<file path="config.mk">
export PLATFORM = ihp-sg13g2
export DESIGN_NAME = m_btb_predictor
export DESIGN_NICKNAME = d
export VERILOG_FILES = /design/src/rtl/m_btb_predictor.sv
export SDC_FILE = /design/constraint.sdc
export NUM_CORES = 1
export LEC_CHECK = 0
export ABC_CLOCK_PERIOD_IN_PS = 9600
export BUFFER_PORTS_ARGS = -buffer_cell sg13g2_buf_2
export CAP_MARGIN = 10
export CORE_UTILIZATION = 55
export CTS_BUF_LIST = sg13g2_buf_4 sg13g2_buf_8
export CTS_CLUSTER_SIZE = 4
export DETAILED_ROUTE_END_ITERATION = 12
export GPL_ROUTABILITY_DRIVEN = 0
export GPL_TIMING_DRIVEN = 0
export PLACE_DENSITY = 0.78
export SETUP_SLACK_MARGIN = 0.05
export SYNTH_ARGS = -nofsm -noshare
export SYNTH_HDL_FRONTEND = slang
export SYNTH_SLANG_ARGS = --single-unit
</file>
<file path="constraint.sdc">
create_clock -name w_clk -period 9.6 [get_ports w_clk]
set_input_delay 2.88 -clock w_clk [delete_from_list [all_inputs] [get_ports w_clk]]
set_output_delay 2.88 -clock w_clk [all_outputs]
set_load 0.05 [all_outputs]
</file>
<file path="src/rtl/m_btb_predictor.sv">
// Fully-associative branch target buffer: same-cycle lookup for IF, resolved-branch
// update from ID with 2-bit hysteresis, invalid-first / round-robin replacement.
module m_btb_entry #(
  parameter int AW = 11
) (
  input  logic          w_clk,
  input  logic          w_rst,
  input  logic          flush,
  input  logic          alloc,
  input  logic          upd,
  input  logic          btaken,
  input  logic [AW-1:0] baddr,
  input  logic [AW-1:0] btgt,
  input  logic [AW-1:0] paddr,
  output logic          lmatch,
  output logic          bmatch,
  output logic          vld,
  output logic [AW-1:0] tgt,
  output logic [1:0]    ctr
);
  logic [AW-1:0] tag;

  assign lmatch = vld && (tag == paddr);
  assign bmatch = vld && (tag == baddr);

  always_ff @(posedge w_clk or posedge w_rst) begin
    if (w_rst) begin
      vld <= 1'b0;
      tag <= '0;
      tgt <= '0;
      ctr <= 2'd0;
    end else if (flush) begin
      vld <= 1'b0;
    end else if (alloc) begin
      vld <= 1'b1;
      tag <= baddr;
      tgt <= btgt;
      ctr <= 2'd2;
    end else if (upd) begin
      if (btaken) begin
        ctr <= (ctr == 2'd3) ? 2'd3 : ctr + 2'd1;
        tgt <= btgt;
      end else begin
        ctr <= (ctr == 2'd0) ? 2'd0 : ctr - 2'd1;
      end
    end
  end
endmodule

module m_btb_predictor #(
  parameter int AW    = 11,
  parameter int DEPTH = 4,
  parameter int CW    = 32
) (
  input  logic          w_clk,
  input  logic          w_rst,
  input  logic [AW-1:0] w_paddr,
  output logic          w_pre,
  output logic          w_ptaken,
  output logic [AW-1:0] w_pr,
  input  logic          w_be,
  input  logic [AW-1:0] w_baddr,
  input  logic [AW-1:0] w_btgt,
  input  logic          w_btaken,
  input  logic          w_flush,
  output logic [CW-1:0] r_nupd,
  output logic [CW-1:0] r_nhit
);
  localparam int VW = $clog2(DEPTH);

  logic [DEPTH-1:0]         vld, lmatch, bmatch, hsel, vsel, upd, alloc;
  logic [DEPTH-1:0][AW-1:0] tgt;
  logic [DEPTH-1:0][1:0]    ctr;
  logic [VW-1:0]            r_vp;
  logic                     acc, hit, have_inv;

  assign acc = w_be && !w_flush;

  genvar g;
  generate
    for (g = 0; g < DEPTH; g++) begin : g_ent
      m_btb_entry #(.AW(AW)) u_ent (
        .w_clk  (w_clk),
        .w_rst  (w_rst),
        .flush  (w_flush),
        .alloc  (alloc[g]),
        .upd    (upd[g]),
        .btaken (w_btaken),
        .baddr  (w_baddr),
        .btgt   (w_btgt),
        .paddr  (w_paddr),
        .lmatch (lmatch[g]),
        .bmatch (bmatch[g]),
        .vld    (vld[g]),
        .tgt    (tgt[g]),
        .ctr    (ctr[g])
      );
    end
  endgenerate

  // Descending scan so the lowest matching index is the last one written.
  always_comb begin
    w_pre    = 1'b0;
    w_ptaken = 1'b0;
    w_pr     = '0;
    for (int i = DEPTH - 1; i >= 0; i--) begin
      if (lmatch[i]) begin
        w_pre    = 1'b1;
        w_ptaken = ctr[i][1];
        w_pr     = tgt[i];
      end
    end
  end

  always_comb begin
    hit      = 1'b0;
    hsel     = '0;
    have_inv = 1'b0;
    vsel     = '0;
    for (int i = 0; i < DEPTH; i++) begin
      if (bmatch[i] && !hit) begin
        hit     = 1'b1;
        hsel[i] = 1'b1;
      end
      if (!vld[i] && !have_inv) begin
        have_inv = 1'b1;
        vsel[i]  = 1'b1;
      end
    end
    if (!have_inv) vsel[r_vp] = 1'b1;
    upd   = (acc && hit) ? hsel : '0;
    alloc = (acc && !hit && w_btaken) ? vsel : '0;
  end

  always_ff @(posedge w_clk or posedge w_rst) begin
    if (w_rst) begin
      r_vp   <= '0;
      r_nupd <= '0;
      r_nhit <= '0;
    end else if (w_flush) begin
      r_vp <= '0;
    end else if (w_be) begin
      r_nupd <= r_nupd + CW'(1);
      if (hit) r_nhit <= r_nhit + CW'(1);
      // Pointer only moves when a live entry is evicted.
      if (!hit && w_btaken && !have_inv) r_vp <= r_vp + VW'(1);
    end
  end
endmodule

</file>
<file path="ihp-sg13g2_excerpts/config.mk">
# From ihp-sg13g2/config.mk (excerpt)
# The design's config.mk overrides what is set with ?=.
export DONT_USE_CELLS += \
sg13g2_lgcp_1 \
sg13g2_sighold \
sg13g2_slgcp_1 \
sg13g2_dfrbp_2
export IO_PLACER_V ?= Metal2
export IO_PLACER_H ?= Metal3
export CORE_MARGIN ?= 17.5
export PLACE_DENSITY ?= 0.65
export MIN_ROUTING_LAYER    ?= Metal2
export MAX_ROUTING_LAYER    ?= Metal5
</file>
<file path="ihp-sg13g2_excerpts/tech.lef">
# From ihp-sg13g2/lef/sg13g2_tech.lef (excerpt)
LAYER Metal2
  TYPE ROUTING ;
  DIRECTION VERTICAL ;
  PITCH 0.48 ;
  WIDTH 0.20 ;
END Metal2
LAYER Metal3
  TYPE ROUTING ;
  DIRECTION HORIZONTAL ;
  PITCH 0.42 ;
  WIDTH 0.20 ;
END Metal3
LAYER Metal4
  TYPE ROUTING ;
  DIRECTION VERTICAL ;
  PITCH 0.48 ;
  WIDTH 0.20 ;
END Metal4
LAYER Metal5
  TYPE ROUTING ;
  DIRECTION HORIZONTAL ;
  PITCH 0.42 ;
  WIDTH 0.20 ;
END Metal5
# From ihp-sg13g2/lef/sg13g2_stdcell.lef (excerpt)
SITE CoreSite
  CLASS CORE ;
  SIZE 0.48 BY 3.78 ;
END CoreSite
</file>
<file path="ihp-sg13g2_excerpts/setRC.tcl">
# From ihp-sg13g2/setRC.tcl (excerpt)
# kohm/um and pF/um, for estimates until the routed wires are extracted.
set_layer_rc -layer Metal2 -resistance 2.53519E-03 -capacitance 1.69121E-04
set_layer_rc -layer Metal3 -resistance 1.54329E-03 -capacitance 1.82832E-04
set_layer_rc -layer Metal4 -resistance 6.31424E-04 -capacitance 1.66454E-04
set_layer_rc -layer Metal5 -resistance 6.84051E-04 -capacitance 8.57431E-05
set_wire_rc -signal -resistance 2.07259E-03 -capacitance 1.73072E-04
set_wire_rc -clock -resistance 2.48603E-03 -capacitance 1.44812E-04
</file>
<file path="ihp-sg13g2_excerpts/cells.lib">
/* Excerpt of the cell library that the flow read, with its values unchanged. It holds, for a
   selection of cell families, the type with the most total area after synthesis of run 1. Some
   cells of the worst setup path after layout of run 1 are included. Some of that path's arcs have
   their delay table, in full. Where several tables fit an arc's edges, the slowest sets its delay;
   tables that set no delay on this path are left out. Everything else is left out. */
/* ihp-sg13g2/lib/sg13g2_stdcell_typ_1p20V_25C.lib */
library (sg13g2_stdcell_typ_1p20V_25C) {
  delay_model : table_lookup;
  capacitive_load_unit (1,pf);
  leakage_power_unit : "1pW";
  time_unit : "1ns";
  voltage_unit : "1V";
  nom_temperature : 25;
  nom_voltage : 1.2;
  operating_conditions (sg13g2_stdcell_typ_1p20V_25C) {
    process : 1;
    temperature : 25;
    voltage : 1.2;
  }
  lu_table_template (TIMING_DELAY_7x7ds1) {
    variable_1 : input_net_transition;
    variable_2 : total_output_net_capacitance;
  }
  cell (sg13g2_a21oi_1) {
    area : 9.072;
    pin (Y) {
      direction : "output";
      function : "!((A1*A2)+B1)";
      timing () {
        related_pin : "B1";
        timing_sense : negative_unate;
        timing_type : combinational;
        when : "(A1 * !A2)";
        cell_fall (TIMING_DELAY_7x7ds1) {
          index_1 ("0.0186, 0.0966, 0.174, 0.3294, 0.6408, 1.263, 2.5074");
          index_2 ("0.001, 0.0234, 0.039, 0.0648, 0.108, 0.18, 0.3");
          values ( \
            "0.0222611, 0.0743531, 0.10908, 0.166455, 0.262454, 0.422416, 0.68893", \
            "0.0440485, 0.120523, 0.158282, 0.216673, 0.31273, 0.47274, 0.739557", \
            "0.0556424, 0.155019, 0.199287, 0.263072, 0.361697, 0.521813, 0.78804", \
            "0.0705636, 0.206756, 0.263456, 0.340963, 0.451861, 0.618426, 0.885465", \
            "0.0902977, 0.282609, 0.35997, 0.462048, 0.600134, 0.793414, 1.07854", \
            "0.11463, 0.387467, 0.498386, 0.638619, 0.826027, 1.07259, 1.41312", \
            "0.142128, 0.521548, 0.682962, 0.887897, 1.14802, 1.48885, 1.93339" \
          );
        }
      }
    }
    pin (A1) {
      direction : "input";
      capacitance : 0.00301392;
    }
    pin (A2) {
      direction : "input";
      capacitance : 0.00304949;
    }
    pin (B1) {
      direction : "input";
      capacitance : 0.00287829;
    }
  }
  cell (sg13g2_buf_1) {
    area : 7.2576;
    pin (X) {
      direction : "output";
      function : "A";
      timing () {
        related_pin : "A";
        timing_sense : positive_unate;
        timing_type : combinational;
        cell_rise (TIMING_DELAY_7x7ds1) {
          index_1 ("0.0186, 0.0966, 0.174, 0.3294, 0.6408, 1.263, 2.5074");
          index_2 ("0.001, 0.0234, 0.039, 0.0648, 0.108, 0.18, 0.3");
          values ( \
            "0.0497009, 0.115315, 0.158891, 0.230819, 0.350969, 0.551218, 0.884669", \
            "0.0829743, 0.149228, 0.192875, 0.26469, 0.385024, 0.585176, 0.91895", \
            "0.103788, 0.170779, 0.214343, 0.286279, 0.406452, 0.606907, 0.940268", \
            "0.132908, 0.202704, 0.246186, 0.317797, 0.437829, 0.63809, 0.971759", \
            "0.172056, 0.249008, 0.292117, 0.363637, 0.483223, 0.683356, 1.01661", \
            "0.224761, 0.315172, 0.358203, 0.429152, 0.5489, 0.747993, 1.08054", \
            "0.295565, 0.406667, 0.45348, 0.525325, 0.64542, 0.845755, 1.1786" \
          );
        }
      }
    }
    pin (A) {
      direction : "input";
      capacitance : 0.00226339;
    }
  }
  cell (sg13g2_dfrbpq_1) {
    area : 48.9888;
    cell_leakage_power : 510.516;
    pin (Q) {
      direction : "output";
      function : "IQ";
    }
    pin (CLK) {
      direction : "input";
      capacitance : 0.00276968;
    }
    pin (D) {
      direction : "input";
      capacitance : 0.00141962;
    }
    pin (RESET_B) {
      direction : "input";
      capacitance : 0.00508666;
    }
    ff (IQ,IQN) {
      clear : "RESET_B'";
      clocked_on : "CLK";
      next_state : "D";
    }
  }
  cell (sg13g2_mux2_1) {
    area : 18.144;
    cell_leakage_power : 246.339;
    pin (X) {
      direction : "output";
      function : "(!S*A0)+(S*A1)";
    }
    pin (A0) {
      direction : "input";
      capacitance : 0.00278055;
    }
    pin (A1) {
      direction : "input";
      capacitance : 0.00288461;
    }
    pin (S) {
      direction : "input";
      capacitance : 0.00505031;
    }
  }
  cell (sg13g2_nand4_1) {
    area : 10.8864;
    cell_leakage_power : 91.5718;
    pin (Y) {
      direction : "output";
      function : "!(A*B*C*D)";
      timing () {
        related_pin : "C";
        timing_sense : negative_unate;
        timing_type : combinational;
        cell_fall (TIMING_DELAY_7x7ds1) {
          index_1 ("0.0186, 0.0966, 0.174, 0.3294, 0.6408, 1.263, 2.5074");
          index_2 ("0.001, 0.0234, 0.039, 0.0648, 0.108, 0.18, 0.3");
          values ( \
            "0.0791897, 0.257114, 0.379621, 0.581898, 0.920276, 1.48483, 2.42468", \
            "0.10484, 0.287102, 0.410026, 0.612881, 0.951772, 1.51633, 2.45636", \
            "0.122763, 0.31317, 0.436788, 0.639716, 0.978718, 1.5433, 2.48382", \
            "0.149237, 0.359991, 0.487556, 0.692292, 1.03187, 1.59691, 2.53813", \
            "0.184844, 0.43981, 0.57861, 0.793643, 1.13878, 1.70466, 2.64554", \
            "0.231357, 0.56474, 0.728882, 0.968928, 1.3381, 1.91894, 2.86522", \
            "0.305536, 0.750595, 0.96008, 1.24848, 1.67121, 2.30329, 3.28792" \
          );
        }
      }
    }
    pin (A) {
      direction : "input";
      capacitance : 0.00287103;
    }
    pin (B) {
      direction : "input";
      capacitance : 0.00301034;
    }
    pin (C) {
      direction : "input";
      capacitance : 0.00302907;
    }
    pin (D) {
      direction : "input";
      capacitance : 0.00299934;
    }
  }
  cell (sg13g2_nor3_1) {
    area : 9.072;
    cell_leakage_power : 95.0841;
    pin (Y) {
      direction : "output";
      function : "!(A+B+C)";
    }
    pin (A) {
      direction : "input";
      capacitance : 0.00301098;
    }
    pin (B) {
      direction : "input";
      capacitance : 0.00302226;
    }
    pin (C) {
      direction : "input";
      capacitance : 0.00289876;
    }
  }
  cell (sg13g2_xnor2_1) {
    area : 14.5152;
    cell_leakage_power : 194.767;
    pin (Y) {
      direction : "output";
      function : "!(A^B)";
    }
    pin (A) {
      direction : "input";
      capacitance : 0.00562179;
    }
    pin (B) {
      direction : "input";
      capacitance : 0.00508831;
    }
  }
}
</file>
==> Yosys cells after proc, flatten, opt, wreduce, memory -nomap -nowiden <==
Index checks and enable logic that the tools add are counted.
{ "op_classes": {"add_sub_neg": 11, "n_mul": 0, "n_div": 0, "n_lt_le_gt_ge": 2, "n_eq_ne": 12, "shifts": 0, "muxes": 71, "bitwise_logic": 2, "n_reduce_logical": 65} }
{ "op_table": {"columns": ["op", "n"], "rows": [
  ["$mux W11", 13],
  ["$eq A11 B11 Y1", 8],
  ["$add A32 B1 Y32 const B", 2],
  ["$mux W2", 23],
  ["$mux W1", 31],
  ["$reduce_bool A2 Y1", 14],
  ["$logic_and A1 B1 Y1", 21],
  ["$reduce_and A2 Y1", 10],
  ["$reduce_and A3 Y1", 5],
  ["$mux W4", 3],
  ["$logic_not A1 Y1", 11],
  ["$add A2 B1 Y2 const B", 5],
  ["$eq A2 B2 Y1 const B", 4],
  ["$logic_not A2 Y1", 4],
  ["$sub A2 B1 Y2 const B", 4],
  ["$or A4 B4 Y4", 1],
  ["$lt A2 B3 Y1 const B", 1],
  ["$demux W1 S2", 1],
  ["$ge A2 B1 Y1 const B", 1],
  ["$not A1 Y1", 1]
]} }
{ "word_totals": {"regBits": 166, "latch_bits": 0, "ram_bits": 0, "rom_bits": 0, "in_bits": 38, "out_inout_bits": 77, "n_memories": 0} }

==> Depth between registers and ports, before layout <==
Gate-level depths: netlist of run 1.
{ "logic_depth": {"depth_word": 18, "depth_mapped": 11, "mapped_depth_nobuf": 7} }

==> By module <==
From an unflattened synthesis of run 1, not the netlist that was laid out.
{ "hier_totals": {"hier_cells": 743, "area_unflattened_um2": 15209.7} }
{ "by_module_without_submodules": {"columns": ["module", "instances", "cells_per_inst", "area_per_inst_um2", "seq_area_each_um2"], "rows": [
  ["m_btb_entry at g_ent[0].u_ent ...", 3, 100, 2273.4, 1224.7],
  ["m_btb_predictor", 1, 343, 6105.0, 3233.3],
  ["m_btb_entry at g_ent[3].u_ent", 1, 100, 2284.3, 1224.7]
]} }

==> Least setup slack after synthesis of run 1 <==
No wires, ideal clock.
{ "synth_timing": {"path_type": "in2out", "from": "input w_paddr[6]", "to": "output w_pr[0]", "arrival_time_ps": 4110, "required_time_ps": 6720, "path_slack_ps": 2610, "stages": 7, "n_path_buf": 1, "path_cell_list": "xnor2_1 -> nand4_1 -> nor3_1 -> buf_1 -> mux2_1 -> a221oi_1 -> a21oi_1"} }
{ "synth_between": {"elab_chain_cells": 6, "word_cells_on_any_way": 12, "cone_classes": "eq/ne: 4; mux: 4; reduce/logical: 4"} }
{ "synth_lines": {"columns": ["item", "line_no", "rtl"], "rows": [
  ["from (decl)", "57", "input logic [AW-1:0] w_paddr,"],
  ["$eq A11 B11 Y1", "23", "assign lmatch = vld && (tag == paddr);"],
  ["$logic_and A1 B1 Y1", "23", null],
  ["$mux W11 (3 in series)", "107", "if (lmatch[i]) begin"],
  ["$mux W11 *", "107", null],
  ["to (decl)", "60", "output logic [AW-1:0] w_pr,"]
]} }
Every way passes the cells marked *; elsewhere a longest branch is shown, timed or not.

==> Final worst setup path of run 1 <==
{ "layout_timing": {"from": "input w_paddr[3]", "to": "output w_pr[0]"} }
The elaborated chain is that of the path after synthesis.

==> The excerpt's cells in the synthesized netlist of run 1 <==
{ "synth_cells_by_type": {"columns": ["cell_type", "n", "total_area_um2"], "rows": [
  ["dfrbpq_1", 166, 8132.1],
  ["xnor2_1", 135, 1959.6],
  ["mux2_1", 105, 1905.1],
  ["nand4_1", 35, 381.0],
  ["nor3_1", 22, 199.6],
  ["a21oi_1", 19, 172.4],
  ["buf_1", 21, 152.4],
  ["types not in the excerpt (27)", 236, 2427.6],
  ["all cells", 739, 15329.8]
]} }

==> Slew, load and delay along the final worst setup path of run 1 <==
With extracted wires. A load is pins plus wire; the timer also models wire resistance, so a delay can differ from the table's value at that load.
{ "layout_launch": {"path_type": "in2out", "port_arrival_ns": 2.8800} }
{ "layout_path_arcs": {"columns": ["cell_type", "pins", "edge_in_out", "wire_delay_in_ns", "input_slew_ns", "fanout", "load_pF", "cell_delay_ns", "t_out_ns"], "rows": [
  ["buf_2", "A -> X", "rise -> rise", 0.0000, 0.0001, 4, 0.0259, 0.0850, 2.9650],
  ["xnor2_1", "B -> Y", "rise -> rise", 0.0004, 0.0617, 2, 0.0154, 0.1510, 3.1164],
  ["nand4_1", "C -> Y", "rise -> fall", 0.0003, 0.1543, 1, 0.0053, 0.1542, 3.2709],
  ["nor3_1", "A -> Y", "fall -> rise", 0.0001, 0.1101, 3, 0.0323, 0.3840, 3.6550],
  ["buf_1", "A -> X", "rise -> rise", 0.0011, 0.4248, 3, 0.0227, 0.2144, 3.8704],
  ["buf_1", "A -> X", "rise -> rise", 0.0001, 0.1037, 8, 0.0652, 0.2673, 4.1379],
  ["mux2_1", "S -> X", "rise -> fall", 0.0006, 0.2694, 1, 0.0061, 0.2269, 4.3654],
  ["a221oi_1", "B2 -> Y", "fall -> rise", 0.0001, 0.0427, 1, 0.0046, 0.1488, 4.5142],
  ["a21oi_1", "B1 -> Y", "rise -> fall", 0.0000, 0.1269, 1, 0.0084, 0.0767, 4.5910],
  ["buf_2", "A -> X", "fall -> fall", 0.0002, 0.0871, 1, 0.0522, 0.1612, 4.7524]
]} }
{ "layout_path_end": {"arrival_time_ns": 4.7530, "required_time_ns": 6.7200, "path_slack_ns": 1.9670} }

==> qor.yml, run 1 <==
status: "complete, but fails checks"
failed_checks: "max-fanout violations"
fp.dieH_um: 202
grt_usage_pct: 9.66
cp_max_fo: 8
grt_pass1_vias: 6523
layout_commonest_cell: "dfrbpq_1"
drv_fanout: 1
cp_slowest_stage_delay_ps: 380
syn_to_final_growth_pct: 16.0
rsz0062_at_grt: "no"
syn_inst: 739
final_cell_mix: "166 x dfrbpq_1, 135 x xnor2_1, 110 x buf_2"
overflow: 0
viasPerCell: 6.51
crit_buf_inv: 4
skew_ps: 11.5
drt_iter0_markers: 448
clock_path_buffers: 3
reg2reg_depth: 11
end_kind: "primary output"
synth_cell_types: 34
syn_avg_cell_area_um2: 20.7
drive_above_1_share_pct: 19.3
post-cts-setup-buffers: 0
min_to: "r_nupd[31]$_DFFE_PP0P_"
yosysTopAreaCellShare_pct: 53.0
setup_tns_ps: 0
cts_hold_buf: 0
ioPinCount: 115
final_core_utilization_pct: 65.7
ctsResizeCount: 0
nFillCells: 1265
cts_made_buffers: 49
port_buffers: 102
fin_crit_sh_pct: 79.5
dr_total_vias: 6129
powerDensity_nw_per_um2: 98.6
crit_path_start_kind: "input port"
ys_warn_count: 1
setup_viol: 0
remaining_drc_errors: 0
holdPathStages: 1
r2r-start: "g_ent[3].u_ent.tag[6]$_DFFE_PP0P_"
slew_violations: 0
slowest_stage: "nor3_1"
worstReg2RegEnd: "g_ent[0].u_ent.tgt[8]$_DFFE_PP0P_"
firstDrtPassIters: 4
criticalPathCategory: "input port to primary output"
finalWirelength_um: 29600
yosysSeqAreaShare_pct: 53.0
p_leak_nw: 703
hp-start: "r_nupd[31]$_DFFE_PP0P_"
hold_viol_final: 0
peakVddDrop_mv: 1.81
critPathTopFamily: "buffers and inverters"
grt_pass1_wl_um: 45900
final_antenna_net_count: 0
reg2reg_slack_ps: 7430
die-area_um2: 40800
worst_ep_required_time_ps: 6720
hp-class: "flip-flop to flip-flop"
antenna_found_initial: 0
tightest_slew_ps: 523
regArea_um2: 8130
clk_pin_slew_worst_paths_ps: 20
cp-startpoint: "w_paddr[3]"
wire_per_inst_um: 31.4
antenna_cells: 0
max_clock_freq_mhz: 131
multi_input_area_um2: 6560
grt_max_degree: 17
coreArea_um2: 27100
num_rows: 43
syn_area_um2: 15300
synth_top_area_cell: "dfrbpq_1"
cp.arrival_ps: 4750
cts_sinks: 166
synth_seq_cells: 166
start_util_pct: 56.6
relSlewSlack_pct: 79.1
dp_hpwl_um: 22500
dieWidth_um: 202
htreeDepth: 5
taps: 0
cp_cell_sequence: "buf_2 -> xnor2_1 -> nand4_1 -> nor3_1 -> buf_1 -> buf_1 -> mux2_1 -> a221oi_1 -> a21oi_1 -> buf_2"
syn_nets: 777
cts_root_buf: "buf_8"
cts_tree: "done"
drv_cap: 0
clk_latency_ps: 310
min_period_ps: 7630
synth_area_leaders: "dfrbpq_1 53%, xnor2_1 13%, mux2_1 12%"
nets: 976
==> synthesized netlist by cell type <==
cell and n:
xor2_1 17, and3_1 9, and4_2 1, nand2_2 1
nand2_1 32, and4_1 7, buf_2 8, dfrbpq_1 166
nor4_2 5, nor3_2 1, or3_1 4, mux2_1 105
nor4_1 4, inv_1 31, xnor2_1 135, nor3_1 22
buf_8 5, or2_1 3, nand3_1 25, and2_1 8
nand3b_1 1, a21o_1 6, buf_4 9, nor2_1 22
nand4_1 35, a221oi_1 13, nand2b_1 7, o21ai_1 9
nor2b_2 1, a21oi_1 19, buf_1 21, or4_1 1
a22oi_1 3, nor2b_1 3
==> flip-flops by register name (all words and copies together) (netlist names) <==
register         cells
g_ent.u_ent.tag     44
g_ent.u_ent.vld      4
g_ent.u_ent.ctr      8
r_nupd              32
r_vp                 2
r_nhit              32
g_ent.u_ent.tgt     44
==> per-layer routing <==
metal | vias up | global-route usage, % | wire length, um
Metal1 | 3094 | - | -
Metal4 | 2 | 0.390 | 786
Metal5 | - | 0 | 0
Metal3 | 129 | 15.1 | 13100
Metal2 | 2904 | 24.2 | 15700
==> where the power goes <==
group          internal [mW]  switching [mW]
Clock                  0.375           0.205
Combinational         0.0635          0.0738
Sequential              1.00          0.0313
Total                   1.44           0.310
==> cell type report <==
cell class / count / area share, %
buffer: 43 / 2.66
clock inverter: 6 / 0.184
inverter: 31 / 0.949
timing repair buffer: 148 / 7.08
sequential: 166 / 45.7
clock buffer: 49 / 6.50
multi-input combinational: 499 / 36.9
==> stage by stage <==
stage	total power, mW	area, um2	hold slack (ps)	worst slack, ps	std cells
final	1.75	17800	278	1970	942
after global routing	1.80	17800	293	1800	942
after detailed placement	1.18	16600	277	1970	887
after CTS	1.76	17800	284	1970	942
after floorplan	1.14	15300	291	2610	739
after global placement	1.18	16300	270	2070	841
==> kinds of logic after synthesis <==
group / count (synthesis) / share of synthesized area, %
simple gates: 192 / 12.3
flops: 166 / 53.0
xor+xnor: 152 / 14.4
mux: 105 / 12.4
buf+inv: 74 / 4.19
compound gates: 50 / 3.60
==> worst max-delay path by stage <==
stage	end	slack, ps	cells after the start
after floorplan	w_pr[0]	2610	7
after global placement	w_pr[9]	2070	9
after detailed placement	w_pr[0]	1970	10
after CTS	w_pr[0]	1970	10
after global routing	w_pr[0]	1800	10
final	w_pr[0]	1970	10
Power figures use the tool's default switching activity.
==> run 2: changes to the inputs <==
--- a/config.mk
+++ b/config.mk
@@ -5,7 +5,8 @@
 export SDC_FILE = /design/constraint.sdc
 export NUM_CORES = 1
 export LEC_CHECK = 0
-export ABC_CLOCK_PERIOD_IN_PS = 9600
+export ABC_AREA = 1
+export ABC_CLOCK_PERIOD_IN_PS = 7900
 export BUFFER_PORTS_ARGS = -buffer_cell sg13g2_buf_2
 export CAP_MARGIN = 10
 export CORE_UTILIZATION = 55
==> constraint.sdc (replaced) <==
create_clock -name w_clk -period 7.9 [get_ports w_clk]
set_input_delay 2.37 -clock w_clk [delete_from_list [all_inputs] [get_ports w_clk]]
set_output_delay 2.37 -clock w_clk [all_outputs]
set_load 0.05 [all_outputs]
==> run 2 against run 1 <==
Compared with the run above: the flow still finishes with violations (max-fanout violations); global-route usage rose by 1.4 points; power is 24% higher; core utilization is 1.3 points lower; critical path type unchanged; register-to-register slack worse by 1800 ps; largest power group unchanged; largest cell class unchanged.
==> qor.yml, run 2 <==
status: "complete, but fails checks"  # unchanged
failed_checks: "max-fanout violations"  # unchanged
dieWidth_um: 207  # was 202 um
syn_area_um2: 16200  # was 15,300 um2
synth_area_leaders: "dfrbpq_1 50%, nand2_1 8.8%, o21ai_1 6.8%"  # was dfrbpq_1 53%, xnor2_1 13%, mux2_1 12%
cts_root_buf: "buf_8"  # unchanged
cp_max_fo: 8  # unchanged
hp-start: "g_ent[3].u_ent.tgt[6]$_DFFE_PP0P_"  # was r_nupd[31]$_DFFE_PP0P_
htreeDepth: 5  # unchanged
remaining_drc_errors: 0  # unchanged
dp_hpwl_um: 27000  # was 22,500 um
coreArea_um2: 29100  # was 27,100 um2
dr_total_vias: 7917  # was 6,129
finalWirelength_um: 35000  # was 29,600 um
p_leak_nw: 767  # was 703 nW
die-area_um2: 42600  # was 40,800 um2
synth_compound_area_share_pct: 11.8  # was 3.60%
min_period_ps: 6450
syn_to_final_growth_pct: 15.6  # was 16.0%
yosysSeqAreaShare_pct: 50.3  # was 53.0%
cts_sinks: 166  # unchanged
end_kind: "primary output"  # unchanged
hold_viol_final: 0  # unchanged
synth_mux_area_share_pct: 0  # was 12.4%
tightest_slew_ps: 290  # was 523 ps
drive_above_1_share_pct: 16.4  # was 19.3%
antenna_found_initial: 0  # unchanged
viasPerCell: 6.23  # was 6.51
maxUsedRoutingLayer: "Metal5"
cts_made_buffers: 49  # unchanged
layout_commonest_cell: "nand2_1"  # was dfrbpq_1
synth_common_cells: "196 x nand2_1, 166 x dfrbpq_1, 124 x inv_1, 122 x o21ai_1, 80 x nor2_1"  # was 166 x dfrbpq_1, 135 x xnor2_1, 105 x mux2_1, 35 x nand4_1, 32 x nand2_1
nFillCells: 1459  # was 1,265
synth_cell_types: 33  # was 34
setup_tns_ps: 0  # unchanged
criticalPathCategory: "input port to primary output"  # unchanged
cp_slowest_stage_delay_ps: 230  # was 380 ps
drv_fanout: 1  # unchanged
num_rows: 45  # was 43
start_util_pct: 55.7  # was 56.6%
synth_seq_cells: 166  # unchanged
overflow: 0  # unchanged
place_area_um2: 17500  # was 16,600 um2
grt_pass1_wl_um: 54200  # was 45,900 um
rsz0062_at_grt: "no"  # unchanged
peakVddDrop_mv: 1.44  # was 1.81 mV
clk_latency_ps: 310  # about the same
reg_top3: "g_ent.u_ent.tag: 44 flops, g_ent.u_ent.tgt: 44 flops"  # unchanged
dp_slack_ps: 1520  # was 1970 ps
final_cell_mix: "196 x nand2_1, 166 x dfrbpq_1, 130 x inv_1"  # was 166 x dfrbpq_1, 135 x xnor2_1, 110 x buf_2
max_clock_freq_mhz: 155
clock_path_buffers: 3  # unchanged
grt_max_degree: 17  # unchanged
fin_crit_sh_pct: 81.6
ioPinCount: 115  # unchanged
critPathTopFamily: "simple AND/OR/NAND/NOR gates"  # was buffers and inverters
antenna_cells: 0  # unchanged
yosys_most_used_dff: "dfrbpq_1"  # unchanged
skew_ps: 8.98  # was 11.5 ps
final_antenna_net_count: 0  # unchanged
slowest_stage: "nand2_1"  # was nor3_1
nets: 1304  # was 976
taps: 0  # unchanged
drv_cap: 0  # unchanged
ys_warn_count: 1  # unchanged
relSlewSlack_pct: 88.4  # was 79.1%
cp.arrival_ps: 4080  # was 4750 ps
reg2reg_depth: 14  # was 11
wl_metal2_um: 16100  # was 15,700 um
ctsResizeCount: 0  # unchanged
min_to: "g_ent[3].u_ent.tgt[6]$_DFFE_PP0P_"  # was r_nupd[31]$_DFFE_PP0P_
worst_slack_ps: 1450  # was 1970 ps
drt_iter0_markers: 431  # was 448
cts_tree: "done"  # unchanged
postLayoutCellArea_um2: 18700  # was 17,800 um2
hp-class: "flip-flop to flip-flop"  # unchanged
setup_viol: 0  # unchanged
reg2reg_slack_ps: 5590  # was 7430 ps
synth_xor_area_share_pct: 7.18  # was 14.4%
syn_nets: 1095  # was 777
grt_usage_pct: 11.0  # was 9.66%
r2r-start: "g_ent[2].u_ent.vld$_DFFE_PP0P_"  # was g_ent[3].u_ent.tag[6]$_DFFE_PP0P_
cp_cell_sequence: "buf_2 -> inv_1 -> a22oi_1 -> nand4_1 -> nor2_1 -> nand2_1 -> nor2b_1 -> nor2b_1 -> buf_1 -> buf_1 -> nand2b_1 -> nand2_1 -> buf_2"  # was buf_2 -> xnor2_1 -> nand4_1 -> nor3_1 -> buf_1 -> buf_1 -> mux2_1 -> a221oi_1 -> a21oi_1 -> buf_2
synth-simple-area-share_pct: 22.4  # was 12.3%
cts_hold_buf: 0  # unchanged
powerDensity_nw_per_um2: 116  # was 98.6 nW/um2
syn_avg_cell_area_um2: 15.3  # was 20.7 um2
holdPathStages: 2  # was 1
wl_metal3_um: 16800  # was 13,100 um
crit_path_start_kind: "input port"  # unchanged
synth_top_area_cell: "dfrbpq_1"  # unchanged
yosysTopAreaCellShare_pct: 50.3  # was 53.0%
worst_ep_required_time_ps: 5530  # was 6720 ps
clk_pin_slew_worst_paths_ps: 20  # about the same
synth_comb_area_leader: "simple AND/OR/NAND/NOR gates"  # was XOR/XNOR gates
syn_inst: 1057  # was 739
grt_pass1_vias: 8168  # was 6,523
worstReg2RegEnd: "g_ent[0].u_ent.tgt[7]$_DFFE_PP0P_"  # was g_ent[0].u_ent.tgt[8]$_DFFE_PP0P_
crit_buf_inv: 5  # was 4
timing.hold.ws_ps: 283  # was 278 ps
firstDrtPassIters: 5  # was 4
wire_per_inst_um: 27.5  # was 31.4 um
port_buffers: 103  # was 102
fp.dieH_um: 207  # was 202 um
route.metal4.wl_um: 2020  # was 786 um
post-synth-top-count-cell: "nand2_1"  # was dfrbpq_1
post-cts-setup-buffers: 0  # unchanged
slew_violations: 0  # unchanged
## run 2: changes by cell type after synthesis, moves of 13 or more
cell and change:
nor2_1 +58, nand4_1 -13, a221oi_1 -13, a21oi_1 +15
o21ai_1 +113, nand2_1 +164, inv_1 +93, a22oi_1 +42
xnor2_1 -81, mux2_1 -105, nand2b_1 +16
## run 2: worst max-delay path by stage
stage / from / endpoint / slack [ps] / cells after the start
after CTS: w_paddr[5] / w_pr[7] / 1510 / 13
after global routing: w_paddr[10] / w_pr[5] / 1310 / 11
after global placement: w_rst / g_ent[3].u_ent.tag[0]$_DFFE_PP0P_ / 1430 / 2
after detailed placement: w_paddr[5] / w_pr[7] / 1520 / 13
after floorplan: w_paddr[10] / w_pr[1] / 2070 / 10
final: w_paddr[5] / w_pr[9] / 1450 / 13
## run 2: logic make-up after synthesis
| kind of cell | Yosys count |
|---|---|
| AOI/OAI and AO/OA | 202 |
| buffers and inverters | 177 |
| and+or+nand+nor | 432 |
| DFF | 166 |
| xor gates and xnor gates | 80 |
## run 2: worst register-to-register path, stage by stage, from the launching register on
cell,delay [ps]
dfrbpq_1,210
inv_1,110
a21oi_1,130
nand2_2,70
nor2_2,60
nand3_1,210
nand2_2,100
nor2_2,60
nor2_1,170
inv_1,210
o21ai_1,170
nand2_1,180
buf_1,160
buf_1,200
o21ai_1,130
## run 2: cell type report
| class | count | area [um2] | area share [%] |
|---|---|---|---|
| Buffer | 43 | 508 | 2.72 |
| Clock buffer | 49 | 1160 | 6.18 |
| Clock inverter | 6 | 32.7 | 0.175 |
| Inverter | 134 | 827 | 4.42 |
| Multi-Input combinational cell | 714 | 6710 | 35.9 |
| Sequential cell | 166 | 8130 | 43.5 |
| Timing Repair Buffer | 158 | 1330 | 7.13 |
## run 2: per-stage QoR
step / util (%) / instances / total power, mW
2_1_floorplan: - / 1057 / 1.41
3_3_place_gp: 58.9 / 1160 / 1.47
3_5_place_dp: 60.2 / 1215 / 1.46
4_1_cts: 64.3 / 1270 / 2.17
5_1_grt: 64.3 / 1270 / 2.23
6_report: 64.3 / 1270 / 2.17
## run 2: routing by layer
metal / vias to the layer above / track usage [%]
Metal3: 316 / 19.0
Metal1: 4002 / -
Metal2: 3576 / 25.4
Metal5: - / 0
Metal4: 23 / 0.313
## run 2: power by group
part | total, mW | switching [mW] | internal (mW)
Combinational | 0.189 | 0.117 | 0.0717
Clock | 0.710 | 0.253 | 0.456
Sequential | 1.27 | 0.0426 | 1.23
